`src/rtl/axis_unpack_pkg.sv`:
```
// axis_unpack_pkg: shared defaults, load-source type and helpers
// for the wide-to-narrow AXI-stream unpacker.
package axis_unpack_pkg;

   localparam int DEF_DATA_WIDTH = 8;
   localparam int DEF_RATIO      = 4;

   // where the shift register takes its next word from
   typedef enum logic [1:0] {
      LD_NONE   = 2'd0,
      LD_BUF    = 2'd1,
      LD_BYPASS = 2'd2
   } load_src_e;

   function automatic int cnt_width(input int ratio);
      return (ratio > 1) ? $clog2(ratio) : 1;
   endfunction

endpackage

```
`src/rtl/axis_unpack_if.sv`:
```
// axis_unpack_if: one AXI-stream channel, width W,
// with master (driver) and slave (receiver) views.
interface axis_unpack_if #(
   parameter int W = 8
) ();

   logic [W-1:0] tdata;
   logic         tvalid;
   logic         tready;
   logic         tlast;

   modport master (
      output tdata, tvalid, tlast,
      input  tready
   );

   modport slave (
      input  tdata, tvalid, tlast,
      output tready
   );

endinterface

```
`src/rtl/axis_unpack_shift.sv`:
```
// axis_unpack_shift: wide shift register, beat counter,
// output slice and registered last-beat flag.
module axis_unpack_shift
   import axis_unpack_pkg::*;
#(
   parameter int DATA_WIDTH = DEF_DATA_WIDTH,
   parameter int RATIO      = DEF_RATIO,
   parameter int LSB_FIRST  = 1
) (
   input  logic                        clock,
   input  logic                        reset_n,
   input  logic                        load,
   input  logic                        advance,
   input  logic [RATIO*DATA_WIDTH-1:0] load_data,
   output logic [DATA_WIDTH-1:0]       beat,
   output logic                        last
);

   localparam int WW = RATIO * DATA_WIDTH;
   localparam int CW = cnt_width(RATIO);
   localparam logic [CW-1:0] LAST_CNT = CW'(RATIO - 1);

   logic [WW-1:0] shreg;
   logic [CW-1:0] count;

   // load a fresh word or shift the next slice into the output slot
   always_ff @(posedge clock or negedge reset_n) begin
      if (!reset_n) begin
         shreg <= '0;
         count <= '0;
         last  <= 1'b0;
      end else if (load) begin
         shreg <= load_data;
         count <= '0;
         last  <= 1'b0;
      end else if (advance) begin
         if (LSB_FIRST != 0)
            shreg <= shreg >> DATA_WIDTH;
         else
            shreg <= shreg << DATA_WIDTH;
         count <= count + 1'b1;
         last  <= (count + 1'b1) == LAST_CNT;
      end
   end

   if (LSB_FIRST != 0) begin : g_lsb
      assign beat = shreg[DATA_WIDTH-1:0];
   end else begin : g_msb
      assign beat = shreg[WW-1 -: DATA_WIDTH];
   end

endmodule

```
`src/rtl/axis_unpack.sv`:
```
// axis_unpack: serializes RATIO*DATA_WIDTH words into RATIO
// narrow beats, one-word skid buffer keeps full throughput.
module axis_unpack
   import axis_unpack_pkg::*;
#(
   parameter int DATA_WIDTH = DEF_DATA_WIDTH,
   parameter int RATIO      = DEF_RATIO,
   parameter int LSB_FIRST  = 1
) (
   input  logic          clock,
   input  logic          reset_n,
   axis_unpack_if.slave  s_axis,
   axis_unpack_if.master m_axis
);

   localparam int WW = RATIO * DATA_WIDTH;

   if (RATIO < 2) begin : g_bad_ratio
      $error("axis_unpack: RATIO must be >= 2");
   end

   logic [WW-1:0]         buf_data;
   logic                  buf_valid;
   logic                  buf_valid_n;
   logic                  s_ready_q;
   logic                  m_valid_q;
   logic                  advance;
   logic                  drain;
   logic                  accept;
   logic                  last;
   logic                  load;
   logic [WW-1:0]         load_data;
   logic [DATA_WIDTH-1:0] beat;
   logic                  unused_s_tlast;
   load_src_e             src;

   assign unused_s_tlast = s_axis.tlast;

   // handshake decode and choice of the next shift-register word
   always_comb begin
      advance = m_valid_q && m_axis.tready;
      drain   = !m_valid_q || (advance && last);
      accept  = s_axis.tvalid && s_ready_q;
      src     = LD_NONE;
      if (drain) begin
         if (buf_valid)
            src = LD_BUF;
         else if (accept)
            src = LD_BYPASS;
      end
      buf_valid_n = buf_valid;
      if (src == LD_BUF)
         buf_valid_n = 1'b0;
      if (accept && src != LD_BYPASS)
         buf_valid_n = 1'b1;
      load      = src != LD_NONE;
      load_data = (src == LD_BUF) ? buf_data : s_axis.tdata;
   end

   // skid buffer, input ready and output valid registers
   always_ff @(posedge clock or negedge reset_n) begin
      if (!reset_n) begin
         buf_data  <= '0;
         buf_valid <= 1'b0;
         s_ready_q <= 1'b1;
         m_valid_q <= 1'b0;
      end else begin
         buf_valid <= buf_valid_n;
         s_ready_q <= !buf_valid_n;
         if (accept && src != LD_BYPASS)
            buf_data <= s_axis.tdata;
         if (load)
            m_valid_q <= 1'b1;
         else if (drain)
            m_valid_q <= 1'b0;
      end
   end

   axis_unpack_shift #(
      .DATA_WIDTH (DATA_WIDTH),
      .RATIO      (RATIO),
      .LSB_FIRST  (LSB_FIRST)
   ) u_shift (
      .clock     (clock),
      .reset_n   (reset_n),
      .load      (load),
      .advance   (advance && !drain),
      .load_data (load_data),
      .beat      (beat),
      .last      (last)
   );

   assign s_axis.tready = s_ready_q;
   assign m_axis.tvalid = m_valid_q;
   assign m_axis.tdata  = beat;
   assign m_axis.tlast  = last;

`ifdef FORMAL
   logic [1:0] pending;
   assign pending = {1'b0, m_valid_q} + {1'b0, buf_valid};

   // a stalled beat must stay put until it is taken
   always @(posedge clock) begin
      if (reset_n && $past(reset_n) && $past(m_axis.tvalid && !m_axis.tready))
         assert (m_axis.tvalid && $stable(m_axis.tdata) && $stable(m_axis.tlast));
      assert (pending <= 2'd2);
   end
`endif

endmodule

```
`src/flat_wrapper.sv`:
```
// flat-port wrapper written by rule: the top's interface ports become plain ports
module axis_unpack_flat import axis_unpack_pkg::*;
#(
   parameter int DATA_WIDTH = DEF_DATA_WIDTH,
   parameter int RATIO      = DEF_RATIO,
   parameter int LSB_FIRST  = 1
)
  (clock, reset_n, s_axis_tdata, s_axis_tvalid, s_axis_tlast, s_axis_tready, m_axis_tdata, m_axis_tvalid, m_axis_tlast, m_axis_tready);
  axis_unpack_if #(.W(((8) * (4)))) s_axis_i ();
  axis_unpack_if #(.W((8))) m_axis_i ();
  input  logic clock;
  input  logic reset_n;
  input wire logic [$bits(s_axis_i.tdata)-1:0] s_axis_tdata;
  input wire logic [$bits(s_axis_i.tvalid)-1:0] s_axis_tvalid;
  input wire logic [$bits(s_axis_i.tlast)-1:0] s_axis_tlast;
  output wire logic [$bits(s_axis_i.tready)-1:0] s_axis_tready;
  output wire logic [$bits(m_axis_i.tdata)-1:0] m_axis_tdata;
  output wire logic [$bits(m_axis_i.tvalid)-1:0] m_axis_tvalid;
  output wire logic [$bits(m_axis_i.tlast)-1:0] m_axis_tlast;
  input wire logic [$bits(m_axis_i.tready)-1:0] m_axis_tready;
  assign s_axis_i.tdata = s_axis_tdata;
  assign s_axis_i.tvalid = s_axis_tvalid;
  assign s_axis_i.tlast = s_axis_tlast;
  assign s_axis_tready = s_axis_i.tready;
  assign m_axis_tdata = m_axis_i.tdata;
  assign m_axis_tvalid = m_axis_i.tvalid;
  assign m_axis_tlast = m_axis_i.tlast;
  assign m_axis_i.tready = m_axis_tready;
  axis_unpack #(.DATA_WIDTH(DATA_WIDTH), .RATIO(RATIO), .LSB_FIRST(LSB_FIRST)) u_core (.clock(clock), .reset_n(reset_n), .s_axis(s_axis_i), .m_axis(m_axis_i));
endmodule
```
`config.mk`:
```
export PLATFORM = ihp-sg13g2
export DESIGN_NAME = axis_unpack_flat
export DESIGN_NICKNAME = d
export VERILOG_FILES = /design/src/rtl/axis_unpack_pkg.sv /design/src/rtl/axis_unpack_if.sv /design/src/rtl/axis_unpack_shift.sv /design/src/rtl/axis_unpack.sv /design/src/flat_wrapper.sv
export SDC_FILE = /design/constraint.sdc
export NUM_CORES = 1
export LEC_CHECK = 0
export ABC_AREA = 1
export CORE_MARGIN = 25
export CORE_UTILIZATION = 54
export CTS_BUF_LIST = sg13g2_buf_4 sg13g2_buf_8
export CTS_CLUSTER_DIAMETER = 80
export CTS_CLUSTER_SIZE = 7
export DETAILED_ROUTE_END_ITERATION = 7
export DONT_BUFFER_PORTS = 1
export PLACE_DENSITY = 0.72
export SKIP_CTS_REPAIR_TIMING = 1
export SYNTH_ARGS = -nofsm -noshare
export SYNTH_HDL_FRONTEND = slang
export SYNTH_SLANG_ARGS = --single-unit
```
`constraint.sdc`:
```
create_clock -name clock -period 2.5 [get_ports clock]
set_clock_uncertainty 0.1 [all_clocks]
set_input_delay 0.25 -clock clock [delete_from_list [all_inputs] [get_ports clock]]
set_output_delay 0.25 -clock clock [all_outputs]
set_load 0.1 [all_outputs]
```
==> reports/results.txt, run 1 <==
Worst-Skew Late Latency -> 330 ps
Cell accounting for the most synthesized area -> dfrbpq_1
Avg Cell Area, Syn -> 14.0 sq um
Clock period minus worst slack -> 1450 ps
CTS tree -> built
Fin nets -> 569
Peak VDD IR -> 11.3 mV
Pint -> 3.27 mW
Placement Cell Area -> 6570 sq um
Critical path type -> reg2reg
Final-report setup violation count -> 0
Fin cells -> 540
Routed wl Metal4 -> 131 um
Worst Tran Pin Value -> 589 ps
Design Area, Final -> 7620 sq um
Cells on Worst Hold Path -> 4
Max frequency -> 688 MHz
Initial Util -> 56.9%
First-pass GRT wire length -> 17600 um
Total Wirelength -> 11700 um
Dominant cells by area after synthesis -> dfrbpq_1, nand2_1, o21ai_1
GR Overflow Total -> 0
WHS Endpoint -> u_core.u_shift.shreg[6]$_DFFE_PN0P_
Switch share -> 32.4%
Clk pin slew, worst setup/hold paths -> 30 ps
Switch Pwr -> 1.57 mW
Sink Count -> 70
R2r endpoint -> u_core.buf_data[25]$_DFFE_PN0P_
CTS root buf -> buf_4
I/O pin count -> 48
Routed vias/inst -> 5.43
Clk network pwr share -> 16.6%
Gate power share -> 28.1%
R2R Setup Slk -> 1050 ps
Crit path required time -> 2600 ps
Vias in the first global route -> 2814
GRT Util Overall -> 5.94%
DRT antenna net count -> 0
Area Growth Syn to Fin -> 15.0%
Metal3 WL -> 4990 um
Synth cell types -> 17
Slew Limit Fails -> 0
Rows -> 28
IO Port Bufs -> 0
Most frequent cells in the layout -> nand2_1, inv_1, dfrbpq_1
Max cap viols -> 0
Synthesized area -> 6620 sq um
Setup crit end kind -> register
Placed insts -> 478
P_leak -> 300 nW
Initial antenna violation count -> 0
Die W -> 161 um
RSZ-0062 raised after global routing -> false
Hold Path Origin -> s_axis_tdata[6]
Synth warn -> 1
Outcome -> finished with violations
Register area share after synthesis -> 51.8%
Synth top area share -> 51.8%
Arr. time, crit path -> 1550 ps
Startpoint Class -> register
Failing checks -> max-fanout violations
Worst slew margin -> 76.5%
H-tree levels -> 4
Routed wire per std cell -> 21.6 um
Mapped Cells -> 473
Drt drc -> 0
Power per standard cell area -> 635 nW/um^2
Max-fanout violation count -> 3
Hold Path Class -> in2reg
Vias -> 2932
Share of cells above drive strength 1 -> 8.33%
# diodes -> 0
RR Startpoint -> u_core.u_shift.last$_DFFE_PN0P_
Tap cells -> 0
Crit-path max FO -> 8
R2R cell count -> 9
Routability cong. -> 0.504
Hold Fails Final Rpt -> 0
Die Height -> 161 um
Leading cell type in the layout, fill and taps excluded -> nand2_1
Synthesis-stage register bit count -> 70
Worst Hold Slack -> 0.456 ps
Post-synth net total -> 510
Metal2 Routed Length -> 6550 um
Die ar. -> 25800 sq um
Max Buffers Root-to-Sink -> 2
Core Region -> 11600 sq um
Iteration-0 DRC count of the detailed router -> 166
Period utilization -> 58.1%
CTS Buf Count -> 17
Drt pass-1 iters -> 4
Sum Neg Setup Slack -> 0 ps
Reg power frac -> 55.3%
Largest net degree at the start of global routing -> 71
Final HPWL DP -> 8060 um
-- metrics by stage --
step	power (mW)	util [%]	setup slack [ps]
after floorplan	3.76	-	1160
after detailed placement	3.99	56.5	1040
after global placement	3.94	56.5	1060
after global routing	5.13	65.5	876
final	4.84	65.5	1050
after CTS	4.80	60.3	1040
-- cells by family after synthesis --
family	share of synthesized area [%]
AND/OR/NAND/NOR	27.4
buffers and inverters	10.4
AO/OA/AOI/OAI	10.4
flip-flops	51.8
-- critical path, cell delays in order, from the launching register on --
cell      delay (ps)
dfrbpq_1         210
nand2_1           80
nand2_2           70
nand2_1           60
nand2b_1         110
buf_1            180
buf_1            180
buf_1            200
nand2_1           80
o21ai_1           50
-- per-layer routing --
metal,vias to the layer above,share of wire [%],global-route usage (%)
Metal1,1603,-,-
Metal2,1301,56,15.6
Metal3,26,43,8.93
Metal4,2,1.1,0.0174
Metal5,-,0.017,0
-- synthesized netlist by cell type --
master      n
nand3_1     1
buf_2      12
nor2_1      8
buf_8       4
inv_2       1
nor3_1      2
a21oi_1     9
nand2b_1    1
inv_8       1
inv_4       1
inv_1      61
nand2_2    24
buf_1      16
dfrbpq_1   70
nand2_1   171
nor2b_1    24
o21ai_1    67
-- power groups by stage --
stage | clock network, mW | logic (mW) | registers, mW
finish | 0.804 | 1.36 | 2.67
global route | 0.866 | 1.55 | 2.72
CTS | 0.814 | 1.31 | 2.68
detailed placement | 0 | 1.30 | 2.69
global placement | 0 | 1.26 | 2.68
floorplan | 0 | 1.31 | 2.45
-- registers in the layout, summed over array words and instances (netlist names) --
signal,count
u_core.m_axis.tvalid,1
u_core.buf_data,32
u_core.buf_valid,1
u_core.u_shift.shreg,32
u_core.s_axis.tready,1
u_core.u_shift.last,1
u_core.u_shift.count,2
-- worst max-delay path by stage --
stage / startpoint / to / depth (start not counted)
floorplan: u_core.u_shift.last$_DFFE_PN0P_ / u_core.u_shift.shreg[10]$_DFFE_PN0P_ / 9
global placement: m_axis_tready / u_core.buf_data[29]$_DFFE_PN0P_ / 9
detailed placement: m_axis_tready / u_core.buf_data[25]$_DFFE_PN0P_ / 9
CTS: u_core.u_shift.last$_DFFE_PN0P_ / u_core.buf_data[25]$_DFFE_PN0P_ / 9
global route: u_core.u_shift.last$_DFFE_PN0P_ / u_core.buf_data[29]$_DFFE_PN0P_ / 9
finish: u_core.u_shift.last$_DFFE_PN0P_ / u_core.buf_data[25]$_DFFE_PN0P_ / 9
-- cell type report --
type	count	area, sq um
Timing Repair Buffer	72	869
Multi-Input combinational cell	307	2500
Fill cell	593	4020
Clock buffer	17	392
Clock inverter	10	54.4
Sequential cell	70	3430
Inverter	64	368
Power figures use the tool's default switching activity.
==> run 2, diff against run 1 <==
- ABC_AREA: 1 -> 0
- PLACE_DENSITY: 0.72 -> 0.75
- clock period: 2.5 -> 1.22 ns (I/O delays scaled with it)
==> run 2 against run 1 <==
Compared with the run above: the run ends with negative hold slack, max-fanout violations unresolved; sequential share of layout area grew 2.1 points; clock power grew 110%; combinational power up 93%; global-route usage up 0.84 points; synthesized cell count fell by 33%; die area fell by 4.2%; final cell count is 27% lower; wire length rose by 2.7%; utilization is 0.91 points lower; setup slack worse by 990 ps; power increased by 92%; critical endpoint is now u_core.u_shift.shreg[11]$_DFFE_PN0P_.
==> reports/results.txt, run 2 <==
Crit path required time -> 1330 ps (-1270 ps)
Rows -> 28 (unchanged)
Cell accounting for the most synthesized area -> dfrbpq_1
Max frequency -> 861 MHz (+25%)
Worst slew margin -> 82.4% (+5.9 points)
Total Wirelength -> 12000 um (+2.7%)
Share of cells above drive strength 1 -> 10.4% (+2.0 points)
Die W -> 157 um (-2.1%)
Worst Hold Slack -> -209 ps (-210 ps)
Startpoint Class -> register
Most common cell on crit path -> buf_1
Hold Fails Final Rpt -> 97 (+97)
H-tree levels -> 4 (unchanged)
Largest net degree at the start of global routing -> 71 (unchanged)
Routed wl Metal4 -> 513 um (+290%)
Sink Count -> 70 (unchanged)
I/O pin count -> 48 (unchanged)
Die Height -> 157 um (-2.1%)
Synthesized area -> 6220 sq um (-6.1%)
Avg Cell Area, Syn -> 19.6 sq um (+40%)
Initial antenna violation count -> 0 (unchanged)
Outcome -> finished with violations
IO Port Bufs -> 0 (unchanged)
Total power -> 9.30 mW (+92%)
P_leak -> 301 nW (+0.47%)
GRT Util Overall -> 6.78% (+0.84 points)
Vias -> 2704 (-7.8%)
Power per standard cell area -> 1280 nW/um^2 (+100%)
Most used DFF post-synth -> dfrbpq_1
Crit-path max FO -> 8 (unchanged)
Synth warn -> 1 (unchanged)
Routed wire per std cell -> 30.3 um (+40%)
Mapped Cells -> 317 (-33%)
Clock period minus worst slack -> 1160 ps (-291 ps)
First-pass GRT wire length -> 18200 um (+3.3%)
CP max-delay cell -> dfrbpq_2
Max-fanout violation count -> 1 (-2)
Initial Util -> 55.1% (-1.8 points)
Slew Limit Fails -> 0 (unchanged)
Switch share -> 27.9% (-4.5 points)
Leading cell type in the layout, fill and taps excluded -> dfrbpq_1
Fin nets -> 420 (-26%)
Routability cong. -> 0.512 (+1.7%)
Synth cell types -> 23 (+6)
DRT antenna net count -> 0 (unchanged)
Iteration-0 DRC count of the detailed router -> 220 (+33%)
Arr. time, crit path -> 1270 ps (-280 ps)
CTS tree -> built
Pint -> 6.71 mW (+110%)
Metal3 WL -> 5460 um (+9.5%)
CTS Buf Count -> 17 (unchanged)
Peak VDD IR -> 10.2 mV (-9.5%)
Hold Path Class -> in2async
Clk pin slew, worst setup/hold paths -> 30 ps (about the same)
GR Overflow Total -> 0 (unchanged)
Post-synth net total -> 354 (-31%)
Top cells by count, synth -> dfrbpq_1, nand4_1, mux2_1, nand3_1
Clk network pwr share -> 18.0% (+1.4 points)
Max cap viols -> 0 (unchanged)
Area Growth Syn to Fin -> 17.1%
Die ar. -> 24700 sq um (-4.2%)
Crit-path cells -> buf_1 -> buf_1 -> buf_1 -> nand3b_1 -> nand4_1
Switch Pwr -> 2.60 mW (+66%)
Drt drc -> 0 (unchanged)
Routed vias/inst -> 6.83 (+26%)
Synthesis-stage register bit count -> 70 (unchanged)
Worst path max stage delay -> 210 ps (about the same)
Period utilization -> 95.2% (+37 points)
Reg power frac -> 53.8% (-1.5 points)
Place WS -> 73.2 ps (-965 ps)
Setup crit end kind -> register
Critical path type -> reg2reg
Final HPWL DP -> 8480 um (+5.3%)
Most frequent cells in the layout -> dfrbpq_1, nand4_1, buf_1
Final-report setup violation count -> 0 (unchanged)
Final WS setup -> 58.0 ps (-989 ps)
R2R Setup Slk -> 60 ps (-990 ps)
# diodes -> 0 (unchanged)
Gate power share -> 28.2% (about the same)
Worst-Skew Late Latency -> 330 ps (about the same)
Drt pass-1 iters -> 4 (unchanged)
Dominant cells by area after synthesis -> dfrbpq_1, mux2_1, nand4_1
Max Buffers Root-to-Sink -> 2 (unchanged)
Largest registers -> u_core.buf_data (32), u_core.u_shift.shreg (32), u_core.u_shift.count (2)
Vias in the first global route -> 2659 (-5.5%)
Worst Tran Pin Value -> 441 ps (-148 ps)
CTS root buf -> buf_4
Core Region -> 11300 sq um (-3.1%)
Sum Neg Setup Slack -> 0 ps (unchanged)
Tap cells -> 0 (unchanged)
Metal2 Routed Length -> 6010 um (-8.2%)
Register area share after synthesis -> 55.2% (+3.4 points)
Failing checks -> negative hold slack, max-fanout violations
Count leader, synth -> dfrbpq_1
Synth top area share -> 55.2% (+3.4 points)
==> run 2: cell type report <==
class / instances / area, sq um
inverters: 3 / 21.8
fillers: 540 / 4000
repair buffers: 84 / 954
multi-input cells: 207 / 2400
clock inverters: 15 / 81.6
flip-flops and latches: 70 / 3430
clock buffers: 17 / 392
==> run 2: final timing paths <==
kind,start,endpoint,cells after the start
max,u_core.m_axis.tvalid$_DFFE_PN0P_,u_core.u_shift.shreg[11]$_DFFE_PN0P_,5
min,reset_n,u_core.buf_data[30]$_DFFE_PN0P_,0
max reg2reg,u_core.m_axis.tvalid$_DFFE_PN0P_,u_core.u_shift.shreg[11]$_DFFE_PN0P_,5
min reg2reg,u_core.u_shift.shreg[27]$_DFFE_PN0P_,u_core.u_shift.shreg[27]$_DFFE_PN0P_,2
max in group asynchronous,reset_n,u_core.buf_data[8]$_DFFE_PN0P_,0
min in group clock,m_axis_tready,u_core.u_shift.last$_DFFE_PN0P_,2
==> run 2: power by group through the flow <==
stage               Sequential [mW]  Clock (mW)  Combinational (mW)
finish                         5.00        1.68                2.63
global route                   5.09        1.82                2.86
CTS                            5.00        1.71                2.55
detailed placement             5.03           0                2.53
global placement               5.00           0                2.48
floorplan                      4.94           0                2.08
==> run 2: kinds of logic (layout without fill, tap and decap cells) <==
family	after synthesis	after routing	share of synthesized area (%)
and+or+nand+nor	128	128	21.4
DFF	70	70	55.2
AOI/OAI and AO/OA	45	45	7.34
buffers and inverters	40	119	6.27
muxes	32	32	9.34
xor gates and xnor gates	2	2	0.467
==> run 2: per-layer routing <==
layer | vias up | GRT usage, % | part of all wire (%)
Metal5 | - | 0 | 0
Metal4 | 0 | 0.169 | 4.3
Metal3 | 73 | 10.8 | 46
Metal2 | 1239 | 16.8 | 50
Metal1 | 1392 | - | -
==> run 2: worst max-delay path, delay by kind of cell (launching register included) <==
kind / cells / cell delay (ps)
and+or+nand+nor: 2 / 200
DFF: 1 / 210
buffers and inverters: 3 / 520
==> run 2: metrics by stage <==
step	cells	util [%]	cell area, sq um
6_report	396	64.6	7280
3_5_place_dp	331	55.6	6270
4_1_cts	363	59.7	6740
5_1_grt	396	64.6	7280
3_3_place_gp	331	55.6	6270
2_1_floorplan	317	-	6230
==> run 3, diff against run 2 <==
- REMOVE_ABC_BUFFERS: unset -> 1
- SYNTH_HIERARCHICAL: unset -> 1
==> run 3 against run 2 <==
Compared with the run above: the run still ends with negative hold slack, max-fanout violations unresolved; first-iteration DRC count decreased by 31%; sequential power decreased by 5.4%; final area increased by 1.3%; die area increased by 2.9%; register-to-register slack improved by 40 ps; sequential share of layout area decreased by 0.62 points; critical path type unchanged.
==> reports/results.txt, run 3 <==
Outcome -> finished with violations
Failing checks -> negative hold slack, max-fanout violations
Max cap viols -> 0 (unchanged)
# diodes -> 0 (unchanged)
Startpoint Class -> register
Max frequency -> 888 MHz (+3.2%)
Largest net degree at the start of global routing -> 71 (unchanged)
Largest registers -> u_core/buf_data (32), u_core/u_shift/shreg (32), u_core/u_shift/count (2)
First-pass GRT wire length -> 15000 um (-18%)
Total power -> 8.61 mW (-7.5%)
Period utilization -> 92.3% (-2.9 points)
Die ar. -> 25500 sq um (+2.9%)
Initial Util -> 56.2% (+1.1 points)
Area Growth Syn to Fin -> 13.8%
DRT antenna net count -> 0 (unchanged)
Total Wirelength -> 9540 um (-20%)
Synth top area share -> 52.9% (-2.2 points)
Crit-path max FO -> 8 (unchanged)
P_leak -> 319 nW (+5.9%)
Routed wire per std cell -> 24.5 um (-19%)
R2R Setup Slk -> 90 ps (+40 ps)
Mapped Cells -> 308 (-2.8%)
Critical path type -> reg2reg
Grt Metal3 use -> 7.92% (-2.9 points)
Worst slew margin -> 82.9% (+0.44 points)
Initial antenna violation count -> 0 (unchanged)
Synthesized area -> 6480 sq um (+4.2%)
Slew Limit Fails -> 0 (unchanged)
Top cells by count, synth -> dfrbpq_1, mux2_1, nand2_1, o21ai_1, a21oi_1
R2r endpoint -> u_core/u_shift/shreg[9]$_DFFE_PN0P_
Max-fanout violation count -> 1 (unchanged)
Drt drc -> 0 (unchanged)
Drt pass-1 iters -> 4 (unchanged)
Die Height -> 160 um (+1.4%)
Worst-Skew Late Latency -> 330 ps (about the same)
Hold Path Class -> in2async
GR Overflow Total -> 0 (unchanged)
Max Buffers Root-to-Sink -> 2 (unchanged)
Rows -> 28 (unchanged)
CTS tree -> built
R2R cell count -> 6 (+1)
Synth warn -> 5 (+4)
Routed vias/inst -> 5.99 (-12%)
Hold Fails Final Rpt -> 70 (-28%)
Global route hottest layer -> Metal2
I/O pin count -> 48 (unchanged)
Avg Cell Area, Syn -> 21.0 sq um (+7.3%)
Register area share after synthesis -> 52.9% (-2.2 points)
Final Util -> 63.9% (-0.62 points)
Fin nets -> 418 (-0.48%)
Dominant cells by area after synthesis -> dfrbpq_1, mux2_1, o21ai_1
GRT Util Overall -> 5.25% (-1.5 points)
RR Startpoint -> u_core/m_axis.tvalid$_DFFE_PN0P_
Routability cong. -> 0.460 (-10%)
Worst Tran Pin Value -> 430 ps (-11.0 ps)
Setup crit end kind -> register
IO Port Bufs -> 0 (unchanged)
Final HPWL DP -> 6500 um (-23%)
Most frequent cells in the layout -> dfrbpq_1, mux2_1, nand2_1, o21ai_1, dlygate4sd3_1
Arr. time, crit path -> 1240 ps (-30 ps)
CTS root buf -> buf_4
Peak VDD IR -> 9.63 mV (-5.7%)
Vias -> 2332 (-14%)
Final-report setup violation count -> 0 (unchanged)
Synth cell types -> 24 (+4.3%)
Most used DFF post-synth -> dfrbpq_1
Worst Setup SP -> u_core/m_axis.tvalid$_DFFE_PN0P_
Clock period minus worst slack -> 1130 ps (-35.9 ps)
Clk pin slew, worst setup/hold paths -> 30 ps (about the same)
RSZ-0062 raised after global routing -> false
Sink Count -> 70 (unchanged)
Cell accounting for the most synthesized area -> dfrbpq_1
Metal4 GRT Util -> 0% (-0.17 points)
Vias in the first global route -> 2335 (-12%)
Critical path endpoint -> u_core/u_shift/shreg[9]$_DFFE_PN0P_
Power per standard cell area -> 1170 nW/um^2 (-8.6%)
Core Region -> 11500 sq um (+2.3%)
Iteration-0 DRC count of the detailed router -> 152 (-31%)
Tap cells -> 0 (unchanged)
H-tree levels -> 4 (unchanged)
Synthesis-stage register bit count -> 70 (unchanged)
GR Metal2 Demand/Resource -> 13.7% (-3.1 points)
Die W -> 160 um (+1.4%)
Crit path required time -> 1340 ps (about the same)
Share of cells above drive strength 1 -> 12.9% (+2.5 points)
CTS Buf Count -> 17 (unchanged)
Leading cell type in the layout, fill and taps excluded -> dfrbpq_1
Worst Hold Slack -> -212 ps (-2.52 ps)
Count leader, synth -> dfrbpq_1
## run 3: cell types whose count changed after synthesis, sizes merged, moves of 6 or more
cell    previous run  this run
and2               8         0
nand3             26         1
nand2b             3         9
mux2              32        64
nor2b              3        25
nand3b            25         2
buf               37        30
a22oi             25         0
nand2             12        36
o21ai              9        34
nand4             48         0
a21oi             10        27
## run 3: worst min-delay path by stage
stage               slack [ps]                         endpoint        startpoint  cells past startpoint
CTS                       -200  u_core/buf_data[25]$_DFFE_PN0P_  s_axis_tdata[25]                      1
finish                    -210  u_core/buf_data[11]$_DFFE_PN0P_           reset_n                      0
global route              -230   u_core/buf_data[3]$_DFFE_PN0P_           reset_n                      0
floorplan                  120   u_core/buf_data[0]$_DFFE_PN0P_           reset_n                      0
global placement           160  u_core/buf_data[19]$_DFFE_PN0P_           reset_n                      0
detailed placement         160  u_core/buf_data[11]$_DFFE_PN0P_           reset_n                      0
## run 3: cell type report
type	count	area, sq um
inverters	3	16.3
flip-flops and latches	70	3430
multi-input cells	205	2420
clock inverters	10	54.4
fillers	539	4160
repair buffers	84	1060
clock buffers	17	392
## run 3: logic make-up (layout without fill, tap and decap cells)
family	after synthesis	after routing	synth area share, %
AND/OR/NAND/NOR	78	78	10.2
flip-flops	70	70	52.9
multiplexers	64	64	18.0
AO/OA/AOI/OAI	61	61	8.62
buffers and inverters	33	114	9.83
XOR/XNOR	2	2	0.448
## run 3: worst max-delay path: stages (launching register included)
cell,delay (ps)
dfrbpq_1,240
and3_1,200
buf_4,140
buf_2,120
nor2b_1,50
a21oi_1,80
o21ai_1,70
## run 3: stage by stage
| step | setup WS [ps] | setup TNS [ps] | instance area, sq um | hold WS, ps | std cells |
|---|---|---|---|---|---|
| detailed placement | 23.0 | 0 | 6290 | 155 | 322 |
| floorplan | -1230 | -75590 | 5860 | 119 | 278 |
| global placement | 43.2 | 0 | 6290 | 155 | 322 |
| global route | 16.5 | 0 | 7370 | -225 | 389 |
| finish | 93.9 | 0 | 7370 | -212 | 389 |
| CTS | 18.5 | 0 | 6740 | -201 | 349 |
## run 3: metal layers
layer   part of all wire, %  wire, um
Metal2                   56      5390
Metal3                   42      3980
Metal4                  1.8       175
Metal5                    0         0
## run 3: power breakdown
group | switching [mW] | internal [mW]
clock | 0.636 | 1.01
sequential | 0.303 | 4.43
combinational | 1.12 | 1.11
